Note: the PDK is modified. The flow below ran on IHP SG13G2 with a modified .lib file, in which the cells' delays, pin capacitances and power were randomly rescaled. The results are therefore not those of the original IHP SG13G2. The other PDK files (.lef, .gds, wire RC) are unchanged.

$ cat config.mk
export PLATFORM = ihp-sg13g2
export DESIGN_NAME = io_input_port
export DESIGN_NICKNAME = d
export VERILOG_FILES = /design/src/rtl/io_input_port.sv
export SDC_FILE = /design/constraint.sdc
export NUM_CORES = 1
export LEC_CHECK = 0
export BUFFER_PORTS_ARGS = -buffer_cell sg13g2_buf_2
export CORE_MARGIN = 17
export CORE_UTILIZATION = 57
export DETAILED_ROUTE_END_ITERATION = 8
export LIB_FILES = /design/modified/sg13g2_stdcell_typ_1p20V_25C.lib
export PLACE_DENSITY = 0.82
export SLEW_MARGIN = 20
export SYNTH_ARGS = -nofsm -noshare
export SYNTH_HDL_FRONTEND = slang
export SYNTH_SLANG_ARGS = --single-unit
$ cat constraint.sdc
create_clock -name CLK -period 2.1 [get_ports CLK]
set_clock_uncertainty 0.05 [all_clocks]
set_input_delay 0.21 -clock CLK [delete_from_list [all_inputs] [get_ports CLK]]
set_output_delay 0.21 -clock CLK [all_outputs]
set_load 0.02 [all_outputs]
$ cat src/rtl/io_input_port.sv
// io_input_port
//   Memory-mapped input peripheral on the data-memory bus. Push-buttons are
//   synchronized and debounced. Each accepted press is queued in a small FIFO
//   together with a snapshot of the slide switches. Software polls STATUS,
//   pops events through DATA, reads the live switches and drives CONTROL.
//
// Ports
//   CLK        system clock, rising edge
//   reset      asynchronous active-low reset
//   sel        peripheral selected for the current bus access
//   addr       word address (CPU address bits [6:2])
//   wdata      store data
//   mem_write  store strobe
//   mem_read   load strobe
//   rdata      registered load data, 1-cycle latency, held when not reading
//   key_n      push-buttons, active-low, asynchronous
//   sw         slide switches, asynchronous
//
// Bus handshake: there is no valid/ready pair. An access happens on every
// rising edge where sel is high together with mem_read or mem_write; the
// peripheral never stalls, and load data is in rdata one edge later.
//
// Register map (word address)
//   0 STATUS   [0] not_empty, [1] full, [2] overflow, [7:4] count
//   1 DATA     {12'b0, key_idx[1:0], sw_snapshot[17:0]} of the FIFO head, 0 if empty
//   2 SWITCH   synchronized switches, zero-extended
//   3 CONTROL  [0] enable; write: [1] flush FIFO, [2] clear overflow
module io_input_port #(
    parameter int DEBOUNCE_CYCLES = 16,
    parameter int FIFO_DEPTH      = 4,
    parameter int SW_WIDTH        = 18
) (
    input  logic                CLK,
    input  logic                reset,
    input  logic                sel,
    input  logic [4:0]          addr,
    input  logic [31:0]         wdata,
    input  logic                mem_write,
    input  logic                mem_read,
    output logic [31:0]         rdata,
    input  logic [3:0]          key_n,
    input  logic [SW_WIDTH-1:0] sw
);

    localparam int CW = (DEBOUNCE_CYCLES > 2) ? $clog2(DEBOUNCE_CYCLES) : 1;
    localparam int PW = $clog2(FIFO_DEPTH);
    localparam int NW = PW + 1;
    localparam logic [CW-1:0] CNT_MAX = CW'(DEBOUNCE_CYCLES - 1);

    // Synchronizers
    logic [3:0]          key_s1_q, key_s2_q;
    logic [SW_WIDTH-1:0] sw_s1_q, sw_s2_q;

    // Debounce
    logic [3:0]          key_acc_q, key_acc_d;
    logic [3:0][CW-1:0]  cnt_q, cnt_d;
    logic [3:0]          fall;
    logic                press_any;
    logic [1:0]          press_idx;

    // FIFO and control
    logic [19:0]         mem_q [FIFO_DEPTH];
    logic [PW-1:0]       wr_ptr_q, rd_ptr_q;
    logic [NW-1:0]       count_q;
    logic                ovf_q, ovf_d;
    logic                enable_q;
    logic                data_rd_prev_q;
    logic [31:0]         rdata_q;

    logic                not_empty, full;
    logic                rd_strobe, data_rd, pop_ok, ctrl_wr, flush;
    logic                push_req, push_ok, ovf_set;
    logic [19:0]         entry;
    logic [31:0]         rd_val;
    logic                unused_wdata;

    assign unused_wdata = ^wdata[31:3];
    assign rdata        = rdata_q;

    // A debounce counter runs only while the synchronized level disagrees
    // with the accepted level. A 1->0 acceptance is a press.
    always_comb begin
        key_acc_d = key_acc_q;
        cnt_d     = cnt_q;
        fall      = '0;
        for (int i = 0; i < 4; i++) begin
            if (key_s2_q[i] == key_acc_q[i]) begin
                cnt_d[i] = '0;
            end else if (cnt_q[i] == CNT_MAX) begin
                key_acc_d[i] = key_s2_q[i];
                cnt_d[i]     = '0;
                fall[i]      = key_acc_q[i];
            end else begin
                cnt_d[i] = cnt_q[i] + CW'(1);
            end
        end
    end

    // Only the lowest-index press in a cycle is queued
    always_comb begin
        press_any = |fall;
        press_idx = 2'd0;
        for (int i = 3; i >= 0; i--) begin
            if (fall[i]) press_idx = 2'(i);
        end
    end

    assign not_empty = (count_q != '0);
    assign full      = (count_q == NW'(FIFO_DEPTH));
    assign rd_strobe = sel & mem_read;
    assign data_rd   = rd_strobe & (addr == 5'd1);
    // Pop only on the first cycle of a DATA read strobe
    assign pop_ok    = data_rd & ~data_rd_prev_q & not_empty;
    assign ctrl_wr   = sel & mem_write & (addr == 5'd3);
    assign flush     = ctrl_wr & wdata[1];
    assign push_req  = press_any & enable_q;
    // A pop in the same cycle frees the slot, so a full FIFO still accepts
    assign push_ok   = push_req & (~full | pop_ok) & ~flush;
    assign ovf_set   = push_req & full & ~pop_ok & ~flush;
    assign entry     = {press_idx, 18'(sw_s2_q)};

    // Overflow set takes priority over the software clear
    always_comb begin
        ovf_d = ovf_q;
        if (ctrl_wr && wdata[2]) ovf_d = 1'b0;
        if (ovf_set)             ovf_d = 1'b1;
    end

    always_comb begin
        rd_val = '0;
        case (addr)
            5'd0: rd_val = {24'b0, 4'(count_q), 1'b0, ovf_q, full, not_empty};
            5'd1: rd_val = not_empty ? {12'b0, mem_q[rd_ptr_q]} : 32'b0;
            5'd2: rd_val = 32'(sw_s2_q);
            5'd3: rd_val = {31'b0, enable_q};
            default: rd_val = '0;
        endcase
    end

    always_ff @(posedge CLK or negedge reset) begin
        if (!reset) begin
            key_s1_q       <= 4'hF;
            key_s2_q       <= 4'hF;
            sw_s1_q        <= '0;
            sw_s2_q        <= '0;
            key_acc_q      <= 4'hF;
            cnt_q          <= '0;
            wr_ptr_q       <= '0;
            rd_ptr_q       <= '0;
            count_q        <= '0;
            ovf_q          <= 1'b0;
            enable_q       <= 1'b1;
            data_rd_prev_q <= 1'b0;
            rdata_q        <= '0;
        end else begin
            key_s1_q       <= key_n;
            key_s2_q       <= key_s1_q;
            sw_s1_q        <= sw;
            sw_s2_q        <= sw_s1_q;
            key_acc_q      <= key_acc_d;
            cnt_q          <= cnt_d;
            ovf_q          <= ovf_d;
            data_rd_prev_q <= data_rd;
            if (ctrl_wr) enable_q <= wdata[0];
            if (flush) begin
                wr_ptr_q <= '0;
                rd_ptr_q <= '0;
                count_q  <= '0;
            end else begin
                if (push_ok) wr_ptr_q <= wr_ptr_q + PW'(1);
                if (pop_ok)  rd_ptr_q <= rd_ptr_q + PW'(1);
                if (push_ok && !pop_ok)      count_q <= count_q + NW'(1);
                else if (!push_ok && pop_ok) count_q <= count_q - NW'(1);
            end
            // A held DATA strobe keeps showing the entry it popped
            if (rd_strobe && !(data_rd && data_rd_prev_q)) rdata_q <= rd_val;
        end
    end

    // Storage needs no reset; count and pointers define what is valid
    always_ff @(posedge CLK) begin
        if (push_ok) mem_q[wr_ptr_q] <= entry;
    end

endmodule

$ cat ihp-sg13g2_excerpts/config.mk
# From ihp-sg13g2/config.mk (excerpt)
# A value set with ?= is a default, which the design's own settings replace.
export DONT_USE_CELLS += \
sg13g2_lgcp_1 \
sg13g2_sighold \
sg13g2_slgcp_1 \
sg13g2_dfrbp_2
export IO_PLACER_V ?= Metal2
export IO_PLACER_H ?= Metal3
export CORE_MARGIN ?= 17.5
export PLACE_DENSITY ?= 0.65
export MIN_ROUTING_LAYER    ?= Metal2
export MAX_ROUTING_LAYER    ?= Metal5
$ cat ihp-sg13g2_excerpts/tech.lef
# From ihp-sg13g2/lef/sg13g2_tech.lef (excerpt)
LAYER Metal1
  TYPE ROUTING ;
  DIRECTION HORIZONTAL ;
  PITCH 0.42 ;
  WIDTH 0.16 ;
END Metal1
LAYER Metal2
  TYPE ROUTING ;
  DIRECTION VERTICAL ;
  PITCH 0.48 ;
  WIDTH 0.20 ;
END Metal2
LAYER Metal3
  TYPE ROUTING ;
  DIRECTION HORIZONTAL ;
  PITCH 0.42 ;
  WIDTH 0.20 ;
END Metal3
LAYER Metal4
  TYPE ROUTING ;
  DIRECTION VERTICAL ;
  PITCH 0.48 ;
  WIDTH 0.20 ;
END Metal4
LAYER Metal5
  TYPE ROUTING ;
  DIRECTION HORIZONTAL ;
  PITCH 0.42 ;
  WIDTH 0.20 ;
END Metal5
# From ihp-sg13g2/lef/sg13g2_stdcell.lef (excerpt)
SITE CoreSite
  CLASS CORE ;
  SIZE 0.48 BY 3.78 ;
END CoreSite
$ cat ihp-sg13g2_excerpts/setRC.tcl
# From ihp-sg13g2/setRC.tcl (excerpt)
# Resistance in kohm and capacitance in pF, per um of wire. Final timing uses extracted values instead.
set_layer_rc -layer Metal2 -resistance 2.53519E-03 -capacitance 1.69121E-04
set_layer_rc -layer Metal3 -resistance 1.54329E-03 -capacitance 1.82832E-04
set_layer_rc -layer Metal4 -resistance 6.31424E-04 -capacitance 1.66454E-04
set_layer_rc -layer Metal5 -resistance 6.84051E-04 -capacitance 8.57431E-05
set_wire_rc -signal -resistance 2.07259E-03 -capacitance 1.73072E-04
set_wire_rc -clock -resistance 2.48603E-03 -capacitance 1.44812E-04
$ cat ihp-sg13g2_excerpts/modified/cells.lib
/* Modified .lib (not the original IHP SG13G2 values) */
/* Excerpt of the modified library that the flow read. Cells: for some kinds of gate, the type with
   the most instances after synthesis of the first run. Some cells of the worst setup path after
   synthesis of the first run are included. Some of that path's arcs have their delay table, with
   only the index points near the path's slews and loads. Where several tables fit an arc's edges,
   the slowest sets its delay; tables that set no delay on this path are left out. Further tables
   are examples, with their first few index points only. Other cells, attributes and tables are
   omitted. */
/* /design/modified/sg13g2_stdcell_typ_1p20V_25C.lib (modified) */
library (sg13g2_stdcell_typ_1p20V_25C) {
  delay_model : table_lookup;
  capacitive_load_unit (1,pf);
  leakage_power_unit : "1pW";
  time_unit : "1ns";
  voltage_unit : "1V";
  nom_voltage : 1.2;
  power_lut_template (POWER_7x7ds1) {
    variable_1 : input_transition_time;
    variable_2 : total_output_net_capacitance;
  }
  lu_table_template (TIMING_DELAY_7x7ds1) {
    variable_1 : input_net_transition;
    variable_2 : total_output_net_capacitance;
  }
  power_lut_template (passive_POWER_7x1ds1) {
    variable_1 : input_transition_time;
  }
  cell (sg13g2_a22oi_1) {
    area : 10.8486;
    cell_leakage_power : 213.852;
    pin (Y) {
      direction : "output";
      function : "!((A1*A2)+(B1*B2))";
      timing () {
        related_pin : "A2";
        timing_sense : negative_unate;
        timing_type : combinational;
        when : "(A1 * B1)";
        cell_fall (TIMING_DELAY_7x7ds1) {
          index_1 ("0.0186, 0.0966, 0.174");
          index_2 ("0.001, 0.0234, 0.039");
          values ( \
            "0.0769279, 0.22793, 0.330014", \
            "0.124928, 0.287288, 0.390011", \
            "0.157584, 0.339217, 0.445698" \
          );
        }
      }
    }
    pin (A1) {
      direction : "input";
      capacitance : 0.00282429;
      rise_capacitance : 0.00280332;
      fall_capacitance : 0.00284525;
    }
    pin (A2) {
      direction : "input";
      capacitance : 0.00281708;
      rise_capacitance : 0.00286382;
      fall_capacitance : 0.00277034;
    }
    pin (B1) {
      direction : "input";
      capacitance : 0.00276446;
      rise_capacitance : 0.0028893;
      fall_capacitance : 0.00263964;
    }
    pin (B2) {
      direction : "input";
      capacitance : 0.002744;
      rise_capacitance : 0.0028017;
      fall_capacitance : 0.00268632;
    }
  }
  cell (sg13g2_and4_1) {
    area : 14.5152;
    cell_leakage_power : 261.283;
    pin (X) {
      direction : "output";
      function : "(A*B*C*D)";
      timing () {
        related_pin : "A";
        timing_sense : positive_unate;
        timing_type : combinational;
        cell_rise (TIMING_DELAY_7x7ds1) {
          index_1 ("0.0966, 0.174, 0.3294");
          index_2 ("0.001, 0.0234");
          values ( \
            "0.126597, 0.200123", \
            "0.148214, 0.222548", \
            "0.180851, 0.256956" \
          );
        }
      }
    }
    pin (A) {
      direction : "input";
      capacitance : 0.00260675;
      rise_capacitance : 0.00259204;
      fall_capacitance : 0.00262145;
    }
    pin (B) {
      direction : "input";
      capacitance : 0.00274537;
      rise_capacitance : 0.00278329;
      fall_capacitance : 0.00270744;
    }
    pin (C) {
      direction : "input";
      capacitance : 0.00274031;
      rise_capacitance : 0.00278847;
      fall_capacitance : 0.00269215;
    }
    pin (D) {
      direction : "input";
      capacitance : 0.00274907;
      rise_capacitance : 0.00280761;
      fall_capacitance : 0.00269051;
    }
  }
  cell (sg13g2_buf_1) {
    area : 7.2576;
    cell_leakage_power : 134.587;
    pin (X) {
      direction : "output";
      function : "A";
    }
    pin (A) {
      direction : "input";
      capacitance : 0.00251236;
      rise_capacitance : 0.00254493;
      fall_capacitance : 0.0024798;
    }
  }
  cell (sg13g2_buf_2) {
    area : 9.072;
    pin (X) {
      direction : "output";
      function : "A";
      timing () {
        related_pin : "A";
        timing_sense : positive_unate;
        timing_type : combinational;
        cell_rise (TIMING_DELAY_7x7ds1) {
          index_1 ("0.0966, 0.174");
          index_2 ("0.001, 0.0468");
          values ( \
            "0.131847, 0.232259", \
            "0.166004, 0.268505" \
          );
        }
      }
    }
    pin (A) {
      direction : "input";
      capacitance : 0.00290738;
      rise_capacitance : 0.00295593;
      fall_capacitance : 0.00285883;
    }
  }
  cell (sg13g2_dfrbpq_1) {
    area : 48.9888;
    cell_leakage_power : 724.933;
    pin (Q) {
      direction : "output";
      function : "IQ";
      timing () {
        related_pin : "CLK";
        timing_sense : non_unate;
        timing_type : rising_edge;
        cell_rise (TIMING_DELAY_7x7ds1) {
          index_1 ("0.0186, 0.0966");
          index_2 ("0.001, 0.0234");
          values ( \
            "0.198516, 0.281376", \
            "0.246231, 0.329822" \
          );
        }
      }
    }
    pin (CLK) {
      direction : "input";
      capacitance : 0.00210496;
      rise_capacitance : 0.00225671;
      fall_capacitance : 0.00192791;
      internal_power () {
        rise_power (passive_POWER_7x1ds1) {
          index_1 ("0.0186, 0.0966, 0.174");
          values ( \
            "0.0108259, 0.0104473, 0.0104732" \
          );
        }
      }
    }
    pin (D) {
      direction : "input";
      capacitance : 0.00107891;
      rise_capacitance : 0.00107124;
      fall_capacitance : 0.00108659;
    }
    pin (RESET_B) {
      direction : "input";
      capacitance : 0.00386586;
      rise_capacitance : 0.00387341;
      fall_capacitance : 0.00385957;
    }
    ff (IQ,IQN) {
      clear : "RESET_B'";
      clocked_on : "CLK";
      next_state : "D";
    }
  }
  cell (sg13g2_inv_1) {
    area : 5.4432;
    cell_leakage_power : 91.3546;
    pin (Y) {
      direction : "output";
      function : "!(A)";
      timing () {
        related_pin : "A";
        timing_sense : negative_unate;
        timing_type : combinational;
        cell_rise (TIMING_DELAY_7x7ds1) {
          index_1 ("0.0186, 0.0966");
          index_2 ("0.001, 0.0234");
          values ( \
            "0.0226212, 0.0933866", \
            "0.0438167, 0.140117" \
          );
        }
      }
    }
    pin (A) {
      direction : "input";
      capacitance : 0.00243733;
      rise_capacitance : 0.00248132;
      fall_capacitance : 0.00239335;
    }
  }
  cell (sg13g2_mux2_1) {
    area : 18.144;
    cell_leakage_power : 251.266;
    pin (X) {
      direction : "output";
      function : "(!S*A0)+(S*A1)";
      timing () {
        related_pin : "S";
        timing_sense : negative_unate;
        timing_type : combinational;
        when : "(A0 * !A1)";
        cell_rise (TIMING_DELAY_7x7ds1) {
          index_1 ("0.0186, 0.0966");
          index_2 ("0.001, 0.0234");
          values ( \
            "0.100539, 0.160779", \
            "0.129511, 0.189842" \
          );
        }
      }
      internal_power () {
        related_pin : "S";
        rise_power (POWER_7x7ds1) {
          index_1 ("0.0186, 0.0966, 0.174");
          index_2 ("0.001, 0.0234");
          values ( \
            "0.00971214, 0.0101194", \
            "0.00961441, 0.010001", \
            "0.00958103, 0.00989186" \
          );
        }
      }
    }
    pin (A0) {
      direction : "input";
      capacitance : 0.00297519;
      rise_capacitance : 0.00302062;
      fall_capacitance : 0.00292975;
    }
    pin (A1) {
      direction : "input";
      capacitance : 0.00308653;
      rise_capacitance : 0.00313178;
      fall_capacitance : 0.00304128;
    }
    pin (S) {
      direction : "input";
      capacitance : 0.00540383;
      rise_capacitance : 0.00545335;
      fall_capacitance : 0.00535431;
    }
  }
  cell (sg13g2_nand2_1) {
    area : 7.2576;
    cell_leakage_power : 100.745;
    pin (Y) {
      direction : "output";
      function : "!(A*B)";
      internal_power () {
        related_pin : "B";
        rise_power (POWER_7x7ds1) {
          index_1 ("0.0186, 0.0966");
          index_2 ("0.001, 0.0234, 0.039");
          values ( \
            "0.0022826, 0.00245524, 0.00242636", \
            "0.00210409, 0.00229595, 0.00230203" \
          );
        }
      }
    }
    pin (A) {
      direction : "input";
      capacitance : 0.00256848;
      rise_capacitance : 0.0026056;
      fall_capacitance : 0.00253136;
    }
    pin (B) {
      direction : "input";
      capacitance : 0.00265053;
      rise_capacitance : 0.00275547;
      fall_capacitance : 0.00254558;
    }
  }
  cell (sg13g2_nand4_1) {
    area : 10.8864;
    pin (Y) {
      direction : "output";
      function : "!(A*B*C*D)";
      timing () {
        related_pin : "C";
        timing_sense : negative_unate;
        timing_type : combinational;
        cell_fall (TIMING_DELAY_7x7ds1) {
          index_1 ("0.0186, 0.0966");
          index_2 ("0.001, 0.0234");
          values ( \
            "0.102155, 0.331677", \
            "0.135244, 0.370362" \
          );
        }
      }
    }
    pin (A) {
      direction : "input";
      capacitance : 0.00255522;
      rise_capacitance : 0.0025832;
      fall_capacitance : 0.00252723;
    }
    pin (B) {
      direction : "input";
      capacitance : 0.0026792;
      rise_capacitance : 0.00276521;
      fall_capacitance : 0.00259318;
    }
    pin (C) {
      direction : "input";
      capacitance : 0.00269587;
      rise_capacitance : 0.00279319;
      fall_capacitance : 0.00259855;
    }
    pin (D) {
      direction : "input";
      capacitance : 0.00266941;
      rise_capacitance : 0.00277793;
      fall_capacitance : 0.0025609;
    }
  }
  cell (sg13g2_nor2_1) {
    area : 7.2576;
    cell_leakage_power : 76.2896;
    pin (Y) {
      direction : "output";
      function : "!(A+B)";
      timing () {
        related_pin : "A";
        timing_sense : negative_unate;
        timing_type : combinational;
        cell_rise (TIMING_DELAY_7x7ds1) {
          index_1 ("0.0186, 0.0966");
          index_2 ("0.001, 0.0234, 0.039");
          values ( \
            "0.0461427, 0.190209, 0.288966", \
            "0.0721717, 0.224444, 0.323533" \
          );
        }
      }
    }
    pin (A) {
      direction : "input";
      capacitance : 0.00282783;
      rise_capacitance : 0.00280133;
      fall_capacitance : 0.00285434;
    }
    pin (B) {
      direction : "input";
      capacitance : 0.00271473;
      rise_capacitance : 0.00278328;
      fall_capacitance : 0.00264617;
    }
  }
  cell (sg13g2_o21ai_1) {
    area : 9.072;
    cell_leakage_power : 184.894;
    pin (Y) {
      direction : "output";
      function : "!((A1+A2)*B1)";
      timing () {
        related_pin : "A1";
        timing_sense : negative_unate;
        timing_type : combinational;
        cell_rise (TIMING_DELAY_7x7ds1) {
          index_1 ("0.0186, 0.0966");
          index_2 ("0.001, 0.0234, 0.039");
          values ( \
            "0.0621626, 0.207973, 0.307815", \
            "0.0886739, 0.23811, 0.338215" \
          );
        }
      }
    }
    pin (A1) {
      direction : "input";
      capacitance : 0.00333783;
      rise_capacitance : 0.00342954;
      fall_capacitance : 0.00324613;
    }
    pin (A2) {
      direction : "input";
      capacitance : 0.00330719;
      rise_capacitance : 0.00349226;
      fall_capacitance : 0.00312212;
    }
    pin (B1) {
      direction : "input";
      capacitance : 0.00317753;
      rise_capacitance : 0.00326662;
      fall_capacitance : 0.00308844;
    }
  }
  cell (sg13g2_or2_1) {
    area : 9.072;
    cell_leakage_power : 132.129;
    pin (X) {
      direction : "output";
      function : "(A+B)";
      timing () {
        related_pin : "A";
        timing_sense : positive_unate;
        timing_type : combinational;
        cell_rise (TIMING_DELAY_7x7ds1) {
          index_1 ("0.0186, 0.0966");
          index_2 ("0.001, 0.0234, 0.039");
          values ( \
            "0.0535484, 0.116224, 0.157485", \
            "0.0888539, 0.152027, 0.193338" \
          );
        }
      }
    }
    pin (A) {
      direction : "input";
      capacitance : 0.001975;
      rise_capacitance : 0.00196744;
      fall_capacitance : 0.00198255;
    }
    pin (B) {
      direction : "input";
      capacitance : 0.0018377;
      rise_capacitance : 0.00187917;
      fall_capacitance : 0.00179622;
    }
  }
  cell (sg13g2_tiehi) {
    area : 7.2576;
    cell_leakage_power : 86.5185;
    pin (L_HI) {
      direction : "output";
      function : "1";
    }
  }
  cell (sg13g2_xnor2_1) {
    area : 14.5152;
    cell_leakage_power : 315.523;
    pin (Y) {
      direction : "output";
      function : "!(A^B)";
      timing () {
        related_pin : "A";
        timing_sense : non_unate;
        timing_type : combinational;
        cell_rise (TIMING_DELAY_7x7ds1) {
          index_1 ("0.0186, 0.0966, 0.174");
          index_2 ("0.001, 0.0234, 0.039");
          values ( \
            "0.0620116, 0.212513, 0.315036", \
            "0.0934091, 0.249185, 0.352122", \
            "0.112914, 0.280858, 0.384685" \
          );
        }
      }
    }
    pin (A) {
      direction : "input";
      capacitance : 0.00601532;
      rise_capacitance : 0.00605083;
      fall_capacitance : 0.0059798;
    }
    pin (B) {
      direction : "input";
      capacitance : 0.00544449;
      rise_capacitance : 0.00546728;
      fall_capacitance : 0.0054217;
    }
  }
}
(results with the modified .lib)
Cells and area after synthesis of the first run, for the excerpt's cell types

Instances and area:

| library cell                  | number | area (um2) |
|---|---|---|
| dfrbpq_1                      | 174    | 8524.1 |
| mux2_1                        | 85     | 1542.2 |
| nand2_1                       | 36     | 261.3 |
| buf_1                         | 34     | 246.8 |
| nor2_1                        | 25     | 181.4 |
| o21ai_1                       | 23     | 208.7 |
| a22oi_1                       | 17     | 184.4 |
| nand4_1                       | 13     | 141.5 |
| inv_1                         | 12     | 65.3 |
| xnor2_1                       | 10     | 145.2 |
| and4_1                        | 6      | 87.1 |
| buf_2                         | 3      | 27.2 |
| or2_1                         | 3      | 27.2 |
| tiehi                         | 1      | 7.3 |
| types not in the excerpt (17) | 91     | 1591.2 |
| total                         | 533    | 13240.8 |

Cell delays on the worst setup path before layout of the first run

Ideal clock, no wire load.

Kind: register -> register
Clock arrival at the launching flip-flop: 0.0000 ns

Arcs:

| library cell | arc      | transitions  | input transition (ns) | output load (pF) | arc delay (ns) | arrival at the output (ns) |
|---|---|---|---|---|---|---|
| dfrbpq_1     | CLK -> Q | rise -> rise | 0.0000                | 0.0166           | 0.2449         | 0.2449 |
| and4_1       | A -> X   | rise -> rise | 0.0980                | 0.0112           | 0.1604         | 0.4053 |
| a22oi_1      | A2 -> Y  | rise -> fall | 0.0621                | 0.0029           | 0.1168         | 0.5221 |
| buf_2        | A -> X   | fall -> fall | 0.0859                | 0.0126           | 0.1526         | 0.6747 |
| a221oi_1     | A2 -> Y  | fall -> rise | 0.0487                | 0.0030           | 0.2350         | 0.9097 |
| buf_2        | A -> X   | rise -> rise | 0.1701                | 0.0241           | 0.2158         | 1.1255 |
| nand4_1      | C -> Y   | rise -> fall | 0.0906                | 0.0029           | 0.1522         | 1.2777 |
| buf_2        | A -> X   | fall -> fall | 0.1048                | 0.0132           | 0.1645         | 1.4422 |
| buf_4        | A -> X   | fall -> fall | 0.0508                | 0.0535           | 0.1615         | 1.6037 |
| mux2_1       | S -> X   | fall -> rise | 0.0779                | 0.0011           | 0.1228         | 1.7265 |

Data arrival time: 1.7265 ns
Required time: 1.9017 ns
Setup slack: 0.1752 ns

(results with the modified .lib)
==> results of run 1 <==
==> worst register-to-register path: stages, from the launching register on <==
cell and delay [ps]:
sg13g2_dfrbpq_1 240, sg13g2_and4_2 190, sg13g2_a22oi_1 140, sg13g2_a221oi_1 310
sg13g2_buf_2 230, sg13g2_nand4_1 240, sg13g2_buf_2 230, sg13g2_buf_8 160
sg13g2_mux2_1 140
==> repair_timing <==
item / CTS / global route
pin swaps: 1 / 7
gates resized for setup: 0 / 21
setup buffers: 0 / 4
hold buffers: 27 / 0
setup endpoints to repair: 10 / 87
endpoints found under the hold margin: 31 / 0
==> metal layers <==
| layer | global-route usage [%] | routed length (um) | vias to the layer above | share of wire, % |
|---|---|---|---|---|
| Metal1 | - | - | 2526 | - |
| Metal2 | 25.1 | 13800 | 2371 | 59 |
| Metal3 | 13.1 | 8980 | 121 | 38 |
| Metal4 | 0.0386 | 621 | 0 | 2.7 |
| Metal5 | 0 | 0 | - | 0 |
==> where the power goes <==
group	switching (mW)	total (mW)	internal, mW
combinational	0.221	0.544	0.323
sequential	0.0505	4.51	4.46
clock	1.04	2.72	1.68
total	1.31	7.77	6.46
==> worst max path at each step <==
stage	from	to	slack, ps	cells past startpoint
floorplan	cnt_q[0]	mem_q[1][18]	180	9
global placement	addr[4]	rdata[7]	90	8
detailed placement	addr[4]	rdata[15]	-7	7
CTS	key_s2_q[0]	mem_q[3][14]	2	8
global route	cnt_q[13]	mem_q[3][14]	-130	8
finish	cnt_q[8]	mem_q[3][14]	20	8
==> placed cells by master, fill, tap and decap left out, types with 5 or more instances in the layout <==
cell,instances
sg13g2_mux2_1,85
sg13g2_buf_16,17
sg13g2_a22oi_1,17
sg13g2_tiehi,80
sg13g2_xor2_1,9
sg13g2_buf_2,69
sg13g2_nor2_1,25
sg13g2_buf_4,6
sg13g2_nand2_1,36
sg13g2_o21ai_1,23
sg13g2_buf_8,43
sg13g2_mux4_1,20
sg13g2_nand3_1,11
sg13g2_and2_1,6
sg13g2_tielo,12
sg13g2_dfrbpq_1,170
sg13g2_dlygate4sd3_1,27
sg13g2_nand4_1,13
sg13g2_inv_1,26
sg13g2_a221oi_1,7
sg13g2_and4_1,5
sg13g2_buf_1,62
sg13g2_xnor2_1,10
==> cell families after synthesis <==
logic type / share of synthesized area (%)
buf+inv: 3.44
xor+xnor: 2.08
flops: 64.4
other cells: 0.110
compound gates: 4.23
mux: 17.4
simple gates: 8.36
==> per-stage QoR <==
step           utilization, %  cell area [um^2]  TNS [ps]  power [mW]  cells
2_1_floorplan               -             13900         0        4.95    623
3_3_place_gp             66.2             14800         0        5.05    721
3_5_place_dp             66.2             14800     -7.35        5.07    722
4_1_cts                  75.3             16800         0        7.78    812
5_1_grt                  76.0             17000     -1890        7.97    816
6_report                 76.0             17000         0        7.77    816
==> area by class of cell <==
cell class	instances	area, um^2	share of cell area (%)
Clock inverter	14	76.2	0.448
Timing Repair Buffer	175	1890	11.1
Tie cell	92	668	3.93
Sequential cell	174	8530	50.2
Clock buffer	49	1500	8.85
Inverter	12	65.3	0.384
Multi-Input combinational cell	300	4270	25.1
==> registers in the layout, indices dropped and copies added, names as in the netlist, 4 cells and up <==
signal,count
mem_q,80
rdata,20
sw_s1_q,18
sw_s2_q,18
cnt_q,16
key_acc_q,4
key_s1_q,4
key_s2_q,4
==> results, run 1 <==
- sg13g2_dfrbpq_1 takes more of the synthesized area than any other cell.
- The overall die height is 186 um.
- On the critical path the largest part of the delay comes from buffers and inverters.
- The die is 186 um wide.
- The area fraction of the dominant cell type after synthesis is 64.4%.
- Timing would allow up to 481 MHz.
- The clock tree from TritonCTS is done.
- Among all flip-flop cells after synthesis, the most frequent one is sg13g2_dfrbpq_1.
- The cell repeated most along the worst path is sg13g2_buf_2.
- sg13g2_dfrbpq_1 is the most common cell in the netlist.
- For this run, the number of Yosys warnings is 1.
- TritonCTS created 49 clock buffers.
- In the routed layout, each cell is associated on average with a via count of 6.15.
- The via count of the first global-routing pass is 5296.
- The run finished, with violations left.
- The wire-length estimate of the detail-placed layout is 16200 um.
- The total die area is 34800 um^2.
- The average instance in the mapped netlist occupies 24.8 um^2.
- The count of antenna-violating nets left after detailed routing is 0.
- The cell with the biggest individual delay on the critical path is sg13g2_a221oi_1.
- STA classifies the critical path endpoint as a flip-flop.
- The tree is rooted in a sg13g2_buf_8.
- The number of fillers in the final layout is 784.
- The detailed-routing iteration count for the pre-antenna-repair pass is 4.
- The maximum fanout along the worst path is 8.
- 96 I/O pins were placed.
- The total standard cell area after synthesis is 13200 um^2.
- The global-route wire length before repair is 36800 um.
- The final weighted congestion of routability-driven global placement is 0.533.
- For the worst-skew pair, the clock arrives at the later sink with an insertion delay of 580 ps.
- Sorting the synthesized cells by area gives the leading types as sg13g2_dfrbpq_1, sg13g2_mux2_1, sg13g2_mux4_1, sg13g2_nand2_1, sg13g2_buf_1.
- The final-report setup violation count is 0.
- The ratio of total power to cell area is 457 nW/um^2.
- Ranked by instance count, the synthesized netlist is headed by sg13g2_dfrbpq_1, sg13g2_mux2_1, sg13g2_nand2_1.
- The maximum count of clock buffers along a single path is 3.
- After detailed routing, the total wire length is 23400 um.
- The number of max-fanout violations in the final report is 1.
- The headroom to the max-slew limit is 77.7%.
- The share of the cycle needed by the critical path after routing is 99.0%.
- The hold path startpoint is sel.
- The routed wire length per instance is 28.6 um.
- The number of buffers and inverters on the critical path is 3.
- The worst hold path was traced through 4 stages.
- The signal on the critical path passes through and4_2 > a22oi_1 > a221oi_1 > buf_2 > nand4_1 > buf_2 > buf_8 > mux2_1.
- The post-placement setup slack is -7.35 ps.
- Global routing used 9.25% of the available tracks.
- The register-to-register setup slack is 20 ps.
- The worst-case hold slack is 40.8 ps.
- The DRC marker count from the first detailed-route iteration is 331.
- The count of state elements after synthesis is 174.
- The number of antenna violations at the first check in global routing is 0.
- The area inside the core boundary is 22400 um^2.
- The number of DRC violations after detailed routing is 0.
- The number of endpoints with negative hold slack in the final report is 0.
- Tap insertion was completed with 0 tapcells.
- The worst-case reg-to-reg path depth is 8.
- In the final design database the tool counted 868 nets.
- The number of instances in the synthesized netlist is 533.
- The post-CTS clock slew at the launch and capture registers of the worst setup and hold paths is 40 ps.
- The tightest min-delay check is of the in2reg type.
- The largest net degree at the start of global routing is 17.
- The worst supply voltage drop on vdd is 4170 uV.
- The category of the most critical setup path is reg2reg.
- Setup repair after global routing could not meet its margin everywhere.
- The number of levels in the clock H-tree is 5.
- For the pin with the worst max-slew slack, the measured transition is 560 ps.
- The endpoint with the worst hold slack is data_rd_prev_q.
- The repair_antennas step left the layout with diodes totalling 0.
- The count of clock tree sinks is 174.
- In this run the core area contains 39 standard-cell rows.
- The endpoint of the lowest-slack register-to-register path is mem_q[3][14].
- The routed layout has 5018 vias.
- The post-synthesis cell type count is 31.
- The sequential element share of the synthesized area is 64.4%.
- For the worst setup path, the data required time is 2470 ps.
- The data arrival at the endpoint of the critical path is 2450 ps.
- The area overhead of the layout relative to synthesis is 28.4%.
- The checks that failed: fanout limit.
- For the finished layout, the period the worst path requires is 2080 ps.
- Once the floorplan was initialized, standard cells occupied 59.2% of the core.
- STA classifies the critical path startpoint as a flip-flop.
- The number of buffers added on ports is 54.
- After global routing the overflow that remains totals 0.
- Across all setup checks in the final design, the least slack found is 21.2 ps.
- The final max-slew violation count is 0.
- The largest single stage delay on the critical path is 310 ps.
- The startpoint of the most critical register-to-register path is cnt_q[8].
- The number of max-cap violations is 0.
- For this design the static power due to leakage is 681 nW.
- The share of final-layout standard cells stronger than drive strength 1 is 17.8%.
Power figures use the tool's default switching activity.
==> inputs of run 2 (changes only) <==
--- a/config.mk
+++ b/config.mk
@@ -6,11 +6,12 @@
 export NUM_CORES = 1
 export LEC_CHECK = 0
 export BUFFER_PORTS_ARGS = -buffer_cell sg13g2_buf_2
-export CORE_MARGIN = 17
+export CORE_MARGIN = 22
 export CORE_UTILIZATION = 57
 export DETAILED_ROUTE_END_ITERATION = 8
 export LIB_FILES = /design/modified/sg13g2_stdcell_typ_1p20V_25C.lib
 export PLACE_DENSITY = 0.82
+export RECOVER_POWER = 50
 export SLEW_MARGIN = 20
 export SYNTH_ARGS = -nofsm -noshare
 export SYNTH_HDL_FRONTEND = slang
(results with the modified .lib)
==> run 2 against run 1 <==
Net effect: the run ends with fanout limit, setup timing unresolved; combinational power about the same; count of clock-buffer cells in the layout is the same; cell area up 0.70%; core utilization fell by 1.6 points; critical endpoint is now mem_q[1][15].
==> results, run 2 (same netlist as run 1, synthesis figures left out) <==
- The leading cell type in the layout, fill and taps excluded is sg13g2_dfrbpq_1.
- The average via count per standard cell is 6.10.
- The category of the most critical setup path is reg2reg.
- The register ranked first by flip-flop count is mem_q.
- For the worst setup path, the data arrival time is 2490 ps.
- Total power for the finished layout comes to 7.79 mW.
- The count of clock tree sinks is 174.
- For this design the ratio of total power to cell area is 455 nW/um^2.
- STA classifies the critical path startpoint as a flip-flop.
- The least setup slack across all paths after layout is -11.9 ps.
- The Metal4 layer wire length in the routed design is 935 um.
- The final layout net count is 883.
- The largest net degree at the start of global routing is 17.
- The total length of routed Metal3 wires is 9480 um.
- After layout, the worst path uses 101% of the clock period.
- Global routing used 8.46% of the available tracks across all layers.
- For the pin with the worst max-slew slack, the measured transition is 443 ps.
- Routability-driven placement finished with a final weighted congestion of 0.533.
- The type of the tightest min-delay check is in2reg.
- Dividing the detail-routed wire length by the instance count gives 29.8 um.
- In the layout the commonest cells are sg13g2_dfrbpq_1, sg13g2_mux2_1, sg13g2_buf_1.
- The CTS root buffer is sg13g2_buf_8.
- The area overhead of the layout relative to synthesis is 29.3%.
- The number of flip-flops in the largest register is 80.
- The number of buffers added on ports is 54.
- The global-route wire length before repair is 37400 um.
- STA puts the critical path data required time at 2480 ps.
- The I/O pin count is 96.
- The final max-slew violation count is 0.
- The post-DP HPWL is 16700 um.
- The number of tap instances is 0.
- Max-cap violations in this run came to 0.
- In this run the tightest slew margin relative to its limit is 82.3%.
- The share of final-layout standard cells stronger than drive strength 1 is 15.6%.
- Timing would allow up to 474 MHz.
- The count of nets left with antenna violations once routing finished came out at 0.
- In this run, CTS created clock tree buffers numbering 49.
- The flow ran to the end, but the final reports show violations.
- TritonCTS built the clock tree.
- After detailed routing, the wire length on Metal2 is 14300 um.
- The clock passes through at most 3 buffers.
- Setup repair after global routing could not meet its margin everywhere.
- Fill cells in the final layout number 839.
- The shortest clock period the worst path allows after layout is 2110 ps.
- STA classifies the critical path endpoint as a flip-flop.
- The total placed instance area is 14900 um^2.
- The post-route cell area is 17100 um^2.
- The number of placed cells counting well taps is 733.
- The die extent in x is 196 um.
- In this run the number of H-tree levels came out at 5.
- The final reports fail on fanout limit, setup timing.
- The final cell count without fillers is 831.
- Across the VDD grid, the largest voltage drop is 3220 uV.
- The starting density of the core is 57.6%.
- The detailed router placed 5071 vias in this run.
- The antenna diode instance count is 0.
- The number of max-fanout violations in the final report is 1.
- In this run the standard cell core region covers 23000 um^2.
- For this run the aggregate overflow at the end of global routing stands at 0.
- The fraction of the core area covered by cells at the end of the flow is 74.4%.
- The maximum fanout along the worst path is 7.
- After routing, the total negative slack on setup checks comes to -20.9 ps.
- After floorplanning, the core was divided into 40 placement rows.
- The via count of the first global-routing pass was 5248.
- Setup violations remaining at the end of the flow were counted as 4.
- After clock tree synthesis, the clock-pin slew on the worst setup and hold paths is 40 ps.
- The later pin in the worst-skew pair is clocked with a latency of 580 ps.
- The die is 196 um tall.
- The detailed-routing iteration count for the pre-antenna-repair pass is 4.
- The total die area is 38600 um^2.
- The number of endpoints with negative hold slack in the final report is 0.
- In the routed design, unresolved DRC markers number 0.
- The number of antenna violations at the first check in global routing is 0.
- The leakage power is 730 nW.
- The sum of routed wire length over all layers is 24800 um.
- The DRC marker count from the first detailed-route iteration is 318.
[run 2: cell type report]
class,instances,area (um^2),share of cell area [%]
Multi-Input combinational cell,300,4250,24.8
Sequential cell,174,8520,49.8
Timing Repair Buffer,190,2030,11.8
Clock buffer,49,1500,8.79
Clock inverter,14,76.2,0.445
Tie cell,92,668,3.90
Inverter,12,65.3,0.382
[run 2: repair_timing]
action | CTS | global route
pin swaps | 1 | 9
setup buffers | 1 | 7
hold buffers | 28 | 0
resized for setup | 2 | 12
gates cloned | 0 | 0
endpoints found under the hold margin | 31 | 0
setup endpoints to repair | 34 | 82
[run 2: final timing paths]
kind	start	endpoint	slack, ps	cells after the start
min in group asynchronous	reset	data_rd_prev_q	550	2
setup / recovery	cnt_q[3]	mem_q[1][15]	-10	8
hold reg to reg	key_s1_q[1]	key_s2_q[1]	200	0
hold / removal	addr[1]	data_rd_prev_q	40	4
setup reg to reg	cnt_q[3]	mem_q[1][15]	-10	8
max in group asynchronous	reset	rdata[19]	700	4
[run 2: per-stage QoR]
stage,hold WS [ps],worst slack (ps)
finish,42.6,-11.9
global route,27.9,-204
CTS,13.4,1.08
detailed placement,184,-9.65
global placement,185,66.7
floorplan,183,175
[run 2: power by group]
group	internal (mW)	total (mW)	switching [mW]
Combinational	0.326	0.545	0.218
Sequential	4.46	4.52	0.0584
Clock	1.68	2.72	1.04
Total	6.47	7.79	1.32
[run 2: critical path, cell delays in order (launching register included)]
cell and delay (ps):
sg13g2_dfrbpq_1 240, sg13g2_and4_1 170, sg13g2_a22oi_1 180, sg13g2_a221oi_1 330
sg13g2_buf_2 230, sg13g2_nand4_1 240, sg13g2_buf_4 230, sg13g2_buf_8 160
sg13g2_mux2_1 130
[run 2: metal layers]
metal | vias to the layer above | track usage (%) | part of all wire [%]
Metal3 | 151 | 11.9 | 38
Metal4 | 0 | 0.0809 | 3.8
Metal5 | - | 0 | 0
Metal2 | 2357 | 23.2 | 58
Metal1 | 2563 | - | -
==> inputs of run 3 (changes only) <==
--- a/config.mk
+++ b/config.mk
@@ -16,3 +16,4 @@
 export SYNTH_ARGS = -nofsm -noshare
 export SYNTH_HDL_FRONTEND = slang
 export SYNTH_SLANG_ARGS = --single-unit
+export TNS_END_PERCENT = 5
(results with the modified .lib)
==> run 3 against run 2 <==
Net effect: the run ends with fanout limit unresolved; global-route usage is the same; sequential share of layout area grew 0.11 points; fmax grew 1.2%; count of clock-buffer cells in the layout is the same; critical path type unchanged; sequential cell count is the same.
==> results, run 3 (same netlist as run 1, synthesis figures left out) <==
- The floorplan step set the die width to 196 um.
- The share of the cycle needed by the critical path after routing is 99.4%.
- The die covers 38600 um^2.
- The final-report setup violation count is 0.
- Data on the critical path arrives at its endpoint at 2460 ps.
- The final max-slew violation count is 0.
- The antenna diode instance count is 0.
- The cell with the biggest individual delay on the critical path is sg13g2_a221oi_1.
- The number of endpoints with negative hold slack in the final report is 0.
- The number of DRC violations after detailed routing is 0.
- The final cell count without fillers is 831.
- The library cells used most frequently in the layout, excluding fill and tap cells, are sg13g2_dfrbpq_1, sg13g2_mux2_1, sg13g2_buf_1.
- The final global-route overflow total is 0.
- In this run the static leakage power is 732 nW.
- The headroom to the max-slew limit is 83.1%.
- For this block, the via count after detailed routing is 5005.
- In this run the number of H-tree levels came out at 5.
- Final hold analysis gives a worst-case slack of 46.7 ps.
- The final layout net count is 883.
- The layer flagged by global routing as most heavily used is Metal2.
- The number of buffers added on ports is 54.
- The average via count per standard cell is 6.02.
- The number of max-fanout violations in the final report is 1.
- In this run the core area contains 40 standard-cell rows.
- The number of placed cells counting well taps is 733.
- Global routing consumed, on the Metal4 layer, 0.0809% of the routing resources.
- The worst supply voltage drop on vdd is 3810 uV.
- Once detail routing completed, the nets flagged for antenna violations numbered 0.
- Dividing the detail-routed wire length by the instance count gives 29.0 um.
- The Metal2 routing resource usage after global routing is 23.2%.
- The largest net degree at the start of global routing is 17.
- The die is 196 um tall.
- The number of tap instances is 0.
- The insertion delay of the later-clocked pin in the worst-skew pair is 590 ps.
- Based on the critical path, the design can be clocked at up to 479 MHz.
- The detailed router finished its first iteration with 311 violations.
- The path with the worst hold slack has its endpoint at data_rd_prev_q.
- The starting density of the core is 57.6%.
- The startpoint of the most critical register-to-register path is cnt_q[3].
- The shortest clock period the worst path allows after layout is 2090 ps.
- The final weighted congestion of routability-driven global placement is 0.533.
- The region available for standard cell placement spans 23000 um^2.
- Global routing used 8.46% of the available tracks across all layers.
- After legalization and detailed placement, the total HPWL measured 16700 um.
- The first global-routing pass estimated 37400 um of wire.
- The register ranked first by flip-flop count is mem_q.
- The tree built by TritonCTS fans out to 174 sinks.
- The hold path startpoint is addr[1].
- The register-to-register setup slack is 10 ps.
- The I/O pin count is 96.
- The checks that failed: fanout limit.
- The cell count of the worst hold path is 4.
- The detailed-routing iteration count for the pre-antenna-repair pass is 5.
- The signal on the critical path passes through and4_1 > a22oi_1 > a221oi_1 > buf_2 > nand4_1 > buf_2 > buf_2 > mux2_1.
- The library cell used most frequently in the layout, excluding fill and tap cells, is sg13g2_dfrbpq_1.
- The maximum single-stage delay on the critical path is 340 ps.
- Along the worst path, the maximum fanout reaches 5.
- By startpoint and endpoint, the worst setup path is classified as reg2reg.
- From synthesis to final layout, the design area changed by 29.0%.
- The endpoint of the lowest-slack register-to-register path is mem_q[2][5].
- STA classifies the critical path startpoint as a flip-flop.
- The tightest min-delay check is of the in2reg type.
- The number of antenna violations at the first check in global routing is 0.
- The number of max-cap violations is 0.
- Cells with a size suffix above 1 make up 15.8% of the layout.
- In this run the clock root is driven by a sg13g2_buf_8.
- The worst register-to-register path has a depth of 8.
- Setup total negative slack on the finished layout was measured at 0 ps.
- The slew at the pin closest to its max-slew limit is 424 ps.
- The sum of routed wire length over all layers is 24100 um.
- The register with the most flip-flops in the layout has 80 of them.
- After clock tree synthesis, the clock-pin slew on the worst setup and hold paths is 40 ps.
- The global routing Metal3 resource utilization is 11.9%.
- The clock passes through at most 3 buffers.
- The nature of the critical path endpoint is a flip-flop.
- TritonCTS created 49 clock buffers.
- The via count of the first global-routing pass was 5248.
- The flow ran to the end, but the final reports show violations.
- With fillers left out, the area of the finished cells amounts to 17100 um^2.
- The total placed instance area is 14900 um^2.
- The clock tree from TritonCTS is done.
- The required time of the critical path is 2480 ps.
- Setup repair after global routing could not meet its margin everywhere.
- Power spread over the standard cell area amounts to 456 nW/um^2.
- The cell repeated most along the worst path is sg13g2_buf_2.
==> run 3: metal layers <==
| metal | routed length [um] | share of wire [%] |
|---|---|---|
| Metal2 | 13900 | 58 |
| Metal3 | 9410 | 39 |
| Metal4 | 740 | 3.1 |
| Metal5 | 0 | 0 |
==> run 3: area by class of cell <==
cell class                      instances  area (um^2)
Fill cell                             851         5930
Clock buffer                           49         1500
Tie cell                               92          668
Inverter                               12         65.3
Timing Repair Buffer                  190         1990
Sequential cell                       174         8520
Clock inverter                         14         76.2
Multi-Input combinational cell        300         4250
==> run 3: timing repair <==
action	CTS	global route
gates resized for setup	2	10
pin swaps	1	11
cloned	0	0
endpoints found under the hold margin	31	0
hold buffers	28	0
setup buffers	1	6
endpoints found under the setup margin	34	82
==> run 3: how the worst max path moves through the flow <==
stage	startpoint	to	slack, ps	cells after the start
CTS	cnt_q[2]	mem_q[1][16]	1	8
floorplan	cnt_q[0]	mem_q[1][18]	180	9
global route	cnt_q[3]	mem_q[2][10]	-250	8
detailed placement	cnt_q[2]	mem_q[3][10]	-10	7
finish	cnt_q[3]	mem_q[2][5]	10	8
global placement	cnt_q[3]	mem_q[3][9]	70	7
==> run 3: power by group <==
group	switching, mW	total, mW	internal, mW
logic	0.219	0.546	0.326
registers	0.0572	4.52	4.46
clock network	1.04	2.72	1.68
total	1.32	7.79	6.47
==> run 3: stage by stage <==
step	util, %	worst slack [ps]	total power [mW]
2_1_floorplan	-	175	4.95
3_3_place_gp	64.8	66.7	5.06
3_5_place_dp	64.8	-9.65	5.08
4_1_cts	73.8	1.08	7.79
5_1_grt	74.2	-245	7.99
6_report	74.2	12.9	7.79
==> run 3: critical path: cells and delay by family, from the launching register on <==
family / cells / cell delay, ps
flops: 1 / 240
mux: 1 / 130
compound gates: 2 / 520
simple gates: 2 / 390
buf+inv: 3 / 600
